<file path="src/rtl/bfu_fft_pkg.sv">
// Shared definitions for the radix-2 DIF FFT stage blocks.
//
// Contents:
//   SAMPLE_W        width of one packed complex sample
//   RE_* / IM_*     bit bounds of the real and imaginary fields
//   feeder_state_e  pair-feeder FSM states (FILL, PAIR)
//   pack_sample()   builds a packed sample from real/imag halves
package bfu_fft_pkg;

    localparam int SAMPLE_W = 32;
    localparam int RE_LSB   = 0;
    localparam int RE_MSB   = 15;
    localparam int IM_LSB   = 16;
    localparam int IM_MSB   = 31;

    typedef enum logic {
        ST_FILL = 1'b0,
        ST_PAIR = 1'b1
    } feeder_state_e;

    function automatic logic [SAMPLE_W-1:0] pack_sample(input logic [RE_MSB-RE_LSB:0] re,
                                                        input logic [IM_MSB-IM_LSB:0] im);
        return {im, re};
    endfunction

endpackage

</file>
<file path="src/rtl/bfu_half_buf.sv">
// Half-frame sample buffer for the pair feeder.
//
// DEPTH x SAMPLE_W storage, one synchronous write port and one
// asynchronous read port. Contents are not reset; every slot is written
// before it is read within a frame.
//
// Ports:
//   clk      in   clock
//   wr_en    in   write strobe
//   wr_addr  in   write slot
//   wr_data  in   write sample
//   rd_addr  in   read slot
//   rd_data  out  sample in rd_addr (combinational)
module bfu_half_buf
    import bfu_fft_pkg::*;
#(
    parameter  int DEPTH = 4,
    localparam int AW    = (DEPTH > 1) ? $clog2(DEPTH) : 1
) (
    input  logic                clk,
    input  logic                wr_en,
    input  logic [AW-1:0]       wr_addr,
    input  logic [SAMPLE_W-1:0] wr_data,
    input  logic [AW-1:0]       rd_addr,
    output logic [SAMPLE_W-1:0] rd_data
);

    logic [SAMPLE_W-1:0] mem_q [DEPTH];

    always_ff @(posedge clk) begin
        if (wr_en) begin
            mem_q[wr_addr] <= wr_data;
        end
    end

    assign rd_data = mem_q[rd_addr];

endmodule

</file>
<file path="src/rtl/bfu_dif_pair_feeder.sv">
// Input stage of a radix-2 DIF FFT pipeline stage.
//
// Buffers the first half of each N-point frame, then during the second
// half emits the butterfly pair x[n], x[n+N/2] with its twiddle address.
// All outputs are registered: a pair appears one cycle after the edge
// that accepts its lower (b) sample.
//
// Optional feature: define BFU_FEEDER_FRAME_CHK_EN to check in_sof against
// the sample counter, raise a sticky sync_err on a mismatch and resync on
// a misplaced in_sof. Without it in_sof is ignored and sync_err is 0.
//
// Ports:
//   clk        in   clock, rising edge
//   reset_n    in   synchronous reset, active HIGH despite the name
//   in_data    in   packed sample {imag, real}
//   in_valid   in   in_data accepted on this edge
//   in_sof     in   first sample of a frame (qualified by in_valid)
//   a          out  upper butterfly input x[n]
//   b          out  lower butterfly input x[n+N/2]
//   tw_addr    out  twiddle ROM address for this pair
//   out_valid  out  a/b/tw_addr valid this cycle
//   out_sof    out  first pair of a frame
//   sync_err   out  sticky frame-alignment error
//
// Handshake: no backpressure. A sample is consumed on every edge where
// in_valid=1; out_valid is a one-cycle strobe that downstream must take.
module bfu_dif_pair_feeder
    import bfu_fft_pkg::*;
#(
    parameter int FFT_POINTS   = 8,
    parameter int TW_ROM_DEPTH = 4,
    parameter int TW_STRIDE    = 1,
    parameter int ADDR_W       = $clog2(TW_ROM_DEPTH)
) (
    input  logic                clk,
    input  logic                reset_n,
    input  logic [SAMPLE_W-1:0] in_data,
    input  logic                in_valid,
    input  logic                in_sof,
    output logic [SAMPLE_W-1:0] a,
    output logic [SAMPLE_W-1:0] b,
    output logic [ADDR_W-1:0]   tw_addr,
    output logic                out_valid,
    output logic                out_sof,
    output logic                sync_err
);

    localparam int HALF   = FFT_POINTS / 2;
    localparam int CNT_W  = $clog2(FFT_POINTS);
    localparam int HB_W   = CNT_W - 1;
    localparam int PROD_W = ADDR_W + CNT_W;

    feeder_state_e       state_q, state_d;
    logic [CNT_W-1:0]    cnt_q, cnt_d;
    logic [SAMPLE_W-1:0] a_q, a_d;
    logic [SAMPLE_W-1:0] b_q, b_d;
    logic [ADDR_W-1:0]   tw_q, tw_d;
    logic                out_valid_q, out_valid_d;
    logic                out_sof_q, out_sof_d;
    logic                sync_err_q, sync_err_d;

    // Counter/state as seen by this sample after any resync.
    feeder_state_e       eff_state;
    logic [CNT_W-1:0]    eff_cnt;
    logic                frame_mismatch;

    logic                wr_en;
    logic [HB_W-1:0]     rd_addr;
    logic [SAMPLE_W-1:0] rd_data;
    logic [PROD_W-1:0]   tw_prod;

    always_comb begin
        eff_state      = state_q;
        eff_cnt        = cnt_q;
        frame_mismatch = 1'b0;
`ifdef BFU_FEEDER_FRAME_CHK_EN
        frame_mismatch = in_valid && (in_sof != (cnt_q == '0));
        // A misplaced in_sof restarts the frame; a pair in progress is lost.
        if (frame_mismatch && in_sof) begin
            eff_state = ST_FILL;
            eff_cnt   = '0;
        end
`endif
    end

`ifndef BFU_FEEDER_FRAME_CHK_EN
    logic unused_in_sof;
    assign unused_in_sof = in_sof;
`endif

    // In PAIR the counter MSB is set, so cnt-N/2 is just its low bits.
    // A resync only ever lands in FILL, so the read slot never needs eff_cnt.
    assign rd_addr = cnt_q[HB_W-1:0];

    bfu_half_buf #(
        .DEPTH (HALF)
    ) u_half_buf (
        .clk     (clk),
        .wr_en   (wr_en),
        .wr_addr (eff_cnt[HB_W-1:0]),
        .wr_data (in_data),
        .rd_addr (rd_addr),
        .rd_data (rd_data)
    );

    always_comb begin
        state_d     = state_q;
        cnt_d       = cnt_q;
        a_d         = a_q;
        b_d         = b_q;
        tw_d        = tw_q;
        out_valid_d = 1'b0;
        out_sof_d   = 1'b0;
`ifdef BFU_FEEDER_FRAME_CHK_EN
        sync_err_d  = sync_err_q | frame_mismatch;
`else
        sync_err_d  = 1'b0;
`endif
        wr_en       = 1'b0;
        tw_prod     = '0;

        if (in_valid) begin
            // N is a power of two, so N-1 + 1 wraps to 0 on its own.
            cnt_d = eff_cnt + CNT_W'(1);
            if (eff_state == ST_FILL) begin
                wr_en = 1'b1;
                if (eff_cnt == CNT_W'(HALF - 1)) begin
                    state_d = ST_PAIR;
                end
            end else begin
                out_valid_d = 1'b1;
                out_sof_d   = (eff_cnt == CNT_W'(HALF));
                a_d         = rd_data;
                b_d         = in_data;
                tw_prod     = PROD_W'(eff_cnt[HB_W-1:0]) * PROD_W'(TW_STRIDE);
                tw_d        = ADDR_W'(tw_prod % PROD_W'(TW_ROM_DEPTH));
                if (eff_cnt == CNT_W'(FFT_POINTS - 1)) begin
                    state_d = ST_FILL;
                end
            end
        end
    end

    always_ff @(posedge clk) begin
        if (reset_n) begin
            state_q     <= ST_FILL;
            cnt_q       <= '0;
            a_q         <= '0;
            b_q         <= '0;
            tw_q        <= '0;
            out_valid_q <= 1'b0;
            out_sof_q   <= 1'b0;
            sync_err_q  <= 1'b0;
        end else begin
            state_q     <= state_d;
            cnt_q       <= cnt_d;
            a_q         <= a_d;
            b_q         <= b_d;
            tw_q        <= tw_d;
            out_valid_q <= out_valid_d;
            out_sof_q   <= out_sof_d;
            sync_err_q  <= sync_err_d;
        end
    end

    assign a         = a_q;
    assign b         = b_q;
    assign tw_addr   = tw_q;
    assign out_valid = out_valid_q;
    assign out_sof   = out_sof_q;
    assign sync_err  = sync_err_q;

endmodule

</file>
<file path="config.mk">
export PLATFORM = ihp-sg13g2
export DESIGN_NAME = bfu_dif_pair_feeder
export DESIGN_NICKNAME = d
export VERILOG_FILES = /design/src/rtl/bfu_fft_pkg.sv /design/src/rtl/bfu_half_buf.sv /design/src/rtl/bfu_dif_pair_feeder.sv
export SDC_FILE = /design/constraint.sdc
export NUM_CORES = 1
export LEC_CHECK = 0
export ABC_AREA = 1
export BUFFER_PORTS_ARGS = -buffer_cell sg13g2_buf_4
export CAP_MARGIN = 30
export CORE_UTILIZATION = 50
export DETAILED_ROUTE_END_ITERATION = 8
export PLACE_DENSITY_LB_ADDON = 0.1
export SKIP_CTS_REPAIR_TIMING = 1
export SLEW_MARGIN = 20
export SYNTH_ARGS = -nofsm -noshare
export SYNTH_HDL_FRONTEND = slang
export SYNTH_SLANG_ARGS = --single-unit
</file>
<file path="constraint.sdc">
create_clock -name clk -period 1.1 [get_ports clk]
set_clock_uncertainty 0.2 [all_clocks]
set_input_delay 0.11 -clock clk [delete_from_list [all_inputs] [get_ports clk]]
set_output_delay 0.11 -clock clk [all_outputs]
set_load 0.05 [all_outputs]
</file>
==> results of run 1 <==
-- Yosys cell counts --
cell / count / share of area
sg13g2_nor2b_1: 38 / 0.021
sg13g2_nor3_1: 9 / 0.0050
sg13g2_o21ai_1: 188 / 0.11
sg13g2_inv_2: 3 / 0.0013
sg13g2_buf_2: 15 / 0.0084
sg13g2_tiehi: 1 / 0.00045
sg13g2_nor2_2: 3 / 0.0020
sg13g2_nor2_1: 27 / 0.012
sg13g2_inv_8: 1 / 0.0011
sg13g2_buf_16: 3 / 0.0084
sg13g2_tielo: 1 / 0.00045
sg13g2_nand3_1: 94 / 0.053
sg13g2_buf_8: 8 / 0.012
sg13g2_buf_4: 23 / 0.021
sg13g2_a21oi_1: 67 / 0.037
sg13g2_dfrbpq_1: 200 / 0.60
sg13g2_nand4_1: 1 / 0.00067
sg13g2_nand2_1: 181 / 0.081
sg13g2_buf_1: 21 / 0.0094
sg13g2_inv_1: 47 / 0.016
sg13g2_nand2_2: 1 / 0.00067
-- worst paths after layout --
kind,slack [ps],to,from,cells past startpoint
min reg2reg,90,u_half_buf.mem_q[3][5],u_half_buf.mem_q[3][5],2
max reg2reg,-70,u_half_buf.mem_q[3][6],eff_state,6
max,-80,a[30],in_valid,9
min,-190,b[22],in_data[22],3
-- final cells by class --
class	count	area share
flip-flops and latches	200	0.422
repair buffers	279	0.209
clock inverters	8	0.00187
inverters	51	0.0128
multi-input cells	609	0.227
tie cells	201	0.0628
clock buffers	49	0.0647
-- routing by layer --
metal / vias up / routed length, um / GRT usage
Metal5: - / 0 / 0
Metal4: 0 / 591 / 0
Metal3: 75 / 14500 / 0.155
Metal2: 3230 / 17200 / 0.216
Metal1: 4001 / - / -
-- registers in the layout, indices dropped and copies added (netlist names) --
register and count:
eff_state 1, u_half_buf.mem_q 128, a 32, out_valid 1, cnt_q 3, out_sof 1
tw_addr 2, b 32
-- kinds of logic after synthesis --
kind of cell | after synthesis | share of synthesized area
flip-flops | 200 | 0.604
AND/OR/NAND/NOR | 354 | 0.175
other | 2 | 0.000895
buffers and inverters | 121 | 0.0767
AO/OA/AOI/OAI | 255 | 0.143
-- power by group --
group          internal, W  switching, W
clock network      0.00434       0.00218
registers           0.0114      0.000445
logic             0.000917      0.000952
-- stage by stage --
stage                      util  power [W]
final                     0.729     0.0203
after global routing      0.729     0.0210
after CTS                 0.676     0.0200
after detailed placement  0.628     0.0135
after global placement    0.628     0.0134
after floorplan               -     0.0129
-- critical path, stage by stage --
cell and delay [ps]:
sg13g2_buf_4 70, sg13g2_dlygate4sd3_1 380, sg13g2_nand2_1 130, sg13g2_inv_2 90, sg13g2_buf_4 140, sg13g2_buf_8 90
sg13g2_nand2_1 50, sg13g2_nor3_1 120, sg13g2_nor2b_1 50
-- placed cells by master, fill, tap and decap left out, types with 25 or more instances in the layout --
| cell | netlist | routed |
|---|---|---|
| sg13g2_dlygate4sd3_1 | 0 | 34 |
| sg13g2_buf_2 | 15 | 33 |
| sg13g2_buf_16 | 3 | 36 |
| sg13g2_buf_8 | 8 | 86 |
| sg13g2_inv_1 | 47 | 54 |
| sg13g2_buf_4 | 23 | 114 |
| sg13g2_nand3_1 | 94 | 94 |
| sg13g2_buf_1 | 21 | 25 |
| sg13g2_nor2_1 | 27 | 25 |
| sg13g2_dfrbpq_1 | 200 | 195 |
| sg13g2_nand2_1 | 181 | 160 |
| sg13g2_o21ai_1 | 188 | 188 |
| sg13g2_nor2b_1 | 38 | 35 |
| sg13g2_a21oi_1 | 67 | 64 |
| sg13g2_tiehi | 1 | 200 |
==> Implementation_results.wiki, run 1 <==
{| class="wikitable"
! Metric !! Value
|-
| # clock sinks || 200
|-
| Layout cell share with drive strength beyond 1 || 0.225
|-
| Slew Limit Headroom || 0.903
|-
| Initial detailed-routing violation count || 344
|-
| Max-slew violation count || 0
|-
| Die footprint || 46300 um^2
|-
| Clock transition at the registers of the reported paths || 30 ps
|-
| Residual overflow from global routing || 0
|-
| Post-route DRC || 0
|-
| Worst Max-Slew Pin Slew || 243 ps
|-
| TritonCTS clock tree || built
|-
| Number of distinct library cell variants in the gate-level netlist after synthesis || 21
|-
| Router iterations before antenna repair || 4
|-
| Top fanout value on the critical path || 7
|-
| Status || complete, but fails checks
|-
| Via count of the first global-routing pass || 7348
|-
| Required time of the worst setup path || 1150 ps
|-
| First-pass GRT wire length || 49.0 mm
|-
| Area of the core || 31900 um^2
|-
| Tap cell instance count || 0
|-
| Std cell rows || 47
|-
| Final hold violations || 5
|-
| Final antenna-violating net count || 0
|-
| Gate Count Post-Synth || 932
|-
| Tcrit/Tclk final || 1.07
|-
| Power density of the placed cells || 872 nW/um^2
|-
| Net count of the finished layout || 1427
|-
| Mean number of vias per cell || 5.23
|-
| Seq/Total Area, Yosys || 0.604
|-
| Critical path data arrival time || 1230 ps
|-
| Post-detailed-routing wire length || 32.2 mm
|-
| RSZ-0062 raised after global routing || yes
|-
| Filler cell count in the final layout || 1399
|-
| # Max-Cap Violations || 0
|-
| Routed wire length per instance || 23.1 um
|-
| Number of buffers inserted during clock tree synthesis || 49
|-
| Static leakage power || 749 nW
|-
| Die boundary height || 215 um
|-
| Max-fanout violation count || 1
|-
| Seq. cell area || 9810 um^2
|-
| Antenna diode instance count || 0
|-
| Initial Utilization || 0.508
|-
| Number of setup violations in the final report || 172
|-
| Crit Path Class || input port to register
|-
| Placed cells || 1299
|-
| Violated checks || negative hold slack, max-fanout violations, negative setup slack
|-
| Placed wire-length estimate || 23.8 mm
|-
| Number of antenna violations at the first check in global routing || 0
|-
| Last weighted congestion value of the routability-driven placer || 0.486
|-
| Total global-route track usage || 0.0912
|-
| Clk buf depth || 3
|-
| Quantity of I/O buffers inserted on ports || 102
|-
| Layout overhead on the synthesized area || 43.4%
|-
| Fin cells || 1397
|-
| Min Tclk post-route || 1180 ps
|-
| Kind of end point of the critical path || register
|-
| Total negative slack || -6940 ps
|-
| Worst path setup slack after routing || -77.3 ps
|-
| Type of element launching the critical path || input port
|-
| Clock latency on the worst-skew pair || 370 ps
|-
| Maximum operating frequency || 0.849 GHz
|-
| Maximum number of pins on one net before global-route repair || 17
|-
| Area of the multi-input gates || 5280 um^2
|-
| Yosys reg bits || 200
|-
| Horizontal die dimension || 215 um
|-
| Worst Hold Class || input port to register
|-
| Io pins || 105
|-
| CTS H-tree lvls || 5
|-
| Synthesized area divided by synthesized cell count || 17.4 um^2
|-
| Vias after detailed routing || 7306
|-
| Worst voltage drop across the vdd grid || 0.0121 V
|-
| Worst slack at placement || -89.7 ps
|-
| Final design instance area without fill || 23200 um^2
|-
| Synth warnings || 1
|-
| Buffer cell driving the clock tree root || sg13g2_buf_8
|-
| Netlist Area Pre-Place || 16200 um^2
|-
| WHS || -189 ps
|-
| Post-DP Area || 20000 um^2
|}
Power figures use the tool's default switching activity.
==> run 2, diff against run 1 <==
- SYNTH_HIERARCHICAL: default -> 1
- TNS_END_PERCENT: default -> 50
==> Implementation_results.wiki, run 2 <==
{| class="wikitable"
! Metric !! Value
|-
| Horizontal die dimension || 228 um (+5.8%)
|-
| Critical path launch point || cnt_q[0]
|-
| Buffer cell driving the clock tree root || sg13g2_buf_8
|-
| Maximum number of pins on one net before global-route repair || 17 (unchanged)
|-
| Layout Utilization || 0.727 (-0.00189)
|-
| Die boundary height || 228 um (+5.8%)
|-
| Share of synthesized area spent on multiplexers || 0 (unchanged)
|-
| Residual overflow from global routing || 0 (unchanged)
|-
| Worst Hold Class || input port to register
|-
| TritonCTS clock tree || built
|-
| Worst voltage drop across the vdd grid || 0.0191 V (+58%)
|-
| Io pins || 105 (unchanged)
|-
| Antenna diode instance count || 0 (unchanged)
|-
| Static leakage power || 862 nW (+15%)
|-
| Initial Utilization || 0.511 (+0.00234)
|-
| Post-route DRC || 0 (unchanged)
|-
| Area share of and/or/nand/nor cells after synthesis || 0.311 (+0.136)
|-
| Largest Register || u_half_buf/mem_q
|-
| Max-fanout violation count || 1 (unchanged)
|-
| Clk buf depth || 3 (unchanged)
|-
| Number of distinct library cell variants in the gate-level netlist after synthesis || 22 (+4.8%)
|-
| Clock latency on the worst-skew pair || 380 ps (about the same)
|-
| Leading cell type in the layout, fill and taps excluded || sg13g2_nand2_1
|-
| Quantity of I/O buffers inserted on ports || 102 (unchanged)
|-
| Filler cell count in the final layout || 1630 (+17%)
|-
| Worst hold start || in_valid
|-
| Most used standard cells in the synthesized netlist || sg13g2_nand2_1 (395), sg13g2_dfrbpq_1 (200), sg13g2_nand2_2 (123)
|-
| RSZ-0062 raised after global routing || yes
|-
| Main flop type after synthesis || sg13g2_dfrbpq_1
|-
| Clock transition at the registers of the reported paths || 30 ps (about the same)
|-
| Slew Limit Headroom || 0.929 (+0.0256)
|-
| Required time of the worst setup path || 1140 ps (about the same)
|-
| Largest register FFs || 128 (unchanged)
|-
| Net count of the finished layout || 1708 (+20%)
|-
| Via count of the first global-routing pass || 8352 (+14%)
|-
| Critical path data arrival time || 1240 ps (about the same)
|-
| Post-detailed-routing wire length || 35.9 mm (+11%)
|-
| Router iterations before antenna repair || 4 (unchanged)
|-
| Worst Max-Slew Pin Slew || 179 ps (-64.1 ps)
|-
| Tap cell instance count || 0 (unchanged)
|-
| Maximum operating frequency || 0.837 GHz (-1.5%)
|-
| Gate Count Post-Synth || 1187 (+27%)
|-
| Synthesized-area fraction occupied by ao, oa, aoi and oai cells || 0.0651 (-0.0776)
|-
| Std cell rows || 50 (+6.4%)
|-
| Total global-route track usage || 0.0894 (-0.00179)
|-
| Number of buffers inserted during clock tree synthesis || 49 (unchanged)
|-
| Top fanout value on the critical path || 8 (+1)
|-
| Number of setup violations in the final report || 184 (+7.0%)
|-
| Leading cell types by total area after synthesis || sg13g2_dfrbpq_1 (53%), sg13g2_nand2_1 (15%), sg13g2_nand2_2 (7.2%)
|-
| Placed wire-length estimate || 26.2 mm (+10%)
|-
| Yosys reg bits || 200 (unchanged)
|-
| Most numerous cell in the Yosys netlist || sg13g2_nand2_1
|-
| Routed wire length per instance || 21.4 um (-7.3%)
|-
| Mean number of vias per cell || 4.99 (-4.6%)
|-
| Final antenna-violating net count || 0 (unchanged)
|-
| Largest family of logic cells by synthesized area || simple AND/OR/NAND/NOR gates
|-
| Layout overhead on the synthesized area || 42.3%
|-
| Synthesized area divided by synthesized cell count || 15.6 um^2 (-10%)
|-
| Number of antenna violations at the first check in global routing || 0 (unchanged)
|-
| Kind of end point of the critical path || register
|-
| Synth warnings || 4 (+3)
|-
| Netlist Area Pre-Place || 18500 um^2 (+14%)
|-
| Worst path setup slack after routing || -95.0 ps (-17.7 ps)
|-
| Type of element launching the critical path || register
|-
| Total negative slack || -5830 ps (+1110 ps)
|-
| Xor and xnor fraction of the mapped netlist area || 0 (unchanged)
|-
| Initial detailed-routing violation count || 394 (+15%)
|-
| Power density of the placed cells || 807 nW/um^2 (-7.5%)
|-
| Min Tclk post-route || 1190 ps (+17.7 ps)
|-
| Vias after detailed routing || 8380 (+15%)
|-
| Status || complete, but fails checks
|-
| FF-to-FF Start || cnt_q[0]
|-
| Sum of internal, switching and leakage power || 0.0213 W (+4.9%)
|-
| Final hold violations || 0 (-5)
|-
| Crit Path Class || register to register
|-
| Seq/Total Area, Yosys || 0.529 (-0.0756)
|-
| # Max-Cap Violations || 0 (unchanged)
|-
| CTS H-tree lvls || 5 (unchanged)
|-
| Area of the core || 36300 um^2 (+14%)
|-
| Commonest cells after routing, fill and taps aside || sg13g2_nand2_1 (302), sg13g2_nand2_2 (216), sg13g2_tiehi (200), sg13g2_dfrbpq_1 (198), sg13g2_buf_4 (119)
|-
| Violated checks || max-fanout violations, negative setup slack
|-
| Cell type with the largest total area after synthesis || sg13g2_dfrbpq_1
|-
| Layout cell share with drive strength beyond 1 || 0.344 (+0.119)
|-
| Tcrit/Tclk final || 1.09 (+0.0161)
|-
| Share of the synthesized area in the top cell type || 0.529 (-0.0756)
|-
| # clock sinks || 200 (unchanged)
|-
| Worst slack at placement || -303 ps (-213 ps)
|-
| Last weighted congestion value of the routability-driven placer || 0.501 (+3.2%)
|-
| Die footprint || 51800 um^2 (+12%)
|-
| Max-slew violation count || 0 (unchanged)
|-
| First-pass GRT wire length || 54.5 mm (+11%)
|}
run 2: path summary, 6_finish.rpt:
path	end	slack (ps)	cells past startpoint
worst max-delay path	a[11]	-90	8
worst min-delay path	b[9]	20	6
worst max register to register	a[11]	-90	8
worst min register to register	u_half_buf/mem_q[0][13]	80	2
run 2: critical path: stages (launching register included):
cell and delay (ps):
sg13g2_dfrbpq_2 270, sg13g2_buf_8 140, sg13g2_buf_2 100, sg13g2_nand2_1 50
sg13g2_nand2_1 50, sg13g2_nor2b_2 30, sg13g2_nor2_1 70, sg13g2_o21ai_1 80
sg13g2_a21oi_1 80
run 2: layer usage:
metal | vias up | part of all wire | wire length [um] | GRT usage
Metal1 | 4629 | - | - | -
Metal2 | 3662 | 0.56 | 20000 | 0.221
Metal4 | 0 | 0.015 | 536 | 0
Metal5 | - | 0 | 0 | 0
Metal3 | 89 | 0.43 | 15400 | 0.144
run 2: where the power goes:
group | internal, W | switching (W) | total, W
Combinational | 0.00155 | 0.00128 | 0.00283
Clock | 0.00435 | 0.00224 | 0.00659
Sequential | 0.0114 | 0.000497 | 0.0119
run 2: cell type report:
cell class	count	area, um^2	share of cell area
tie	201	1460	0.0553
clock buffer	50	1510	0.0573
clock inverter	8	43.5	0.00165
sequential	200	9800	0.372
timing repair buffer	315	5580	0.212
inverter	76	452	0.0171
multi-input combinational	829	7530	0.285
run 2: cell families (layout without fill, tap and decap cells):
kind of cell | after synthesis | after routing
buffers and inverters | 155 | 449
flip-flops | 200 | 200
AO/OA/AOI/OAI | 133 | 133
AND/OR/NAND/NOR | 696 | 696
other | 3 | 201
run 2: per-stage QoR:
step	cell area [um^2]	hold WS, ps	std cells
after floorplan	20000	-37.3	1385
after global placement	22400	62.2	1567
after detailed placement	22400	63.5	1568
after CTS	23900	-334	1626
after global routing	26400	-1.04	1679
final	26400	21.2	1679
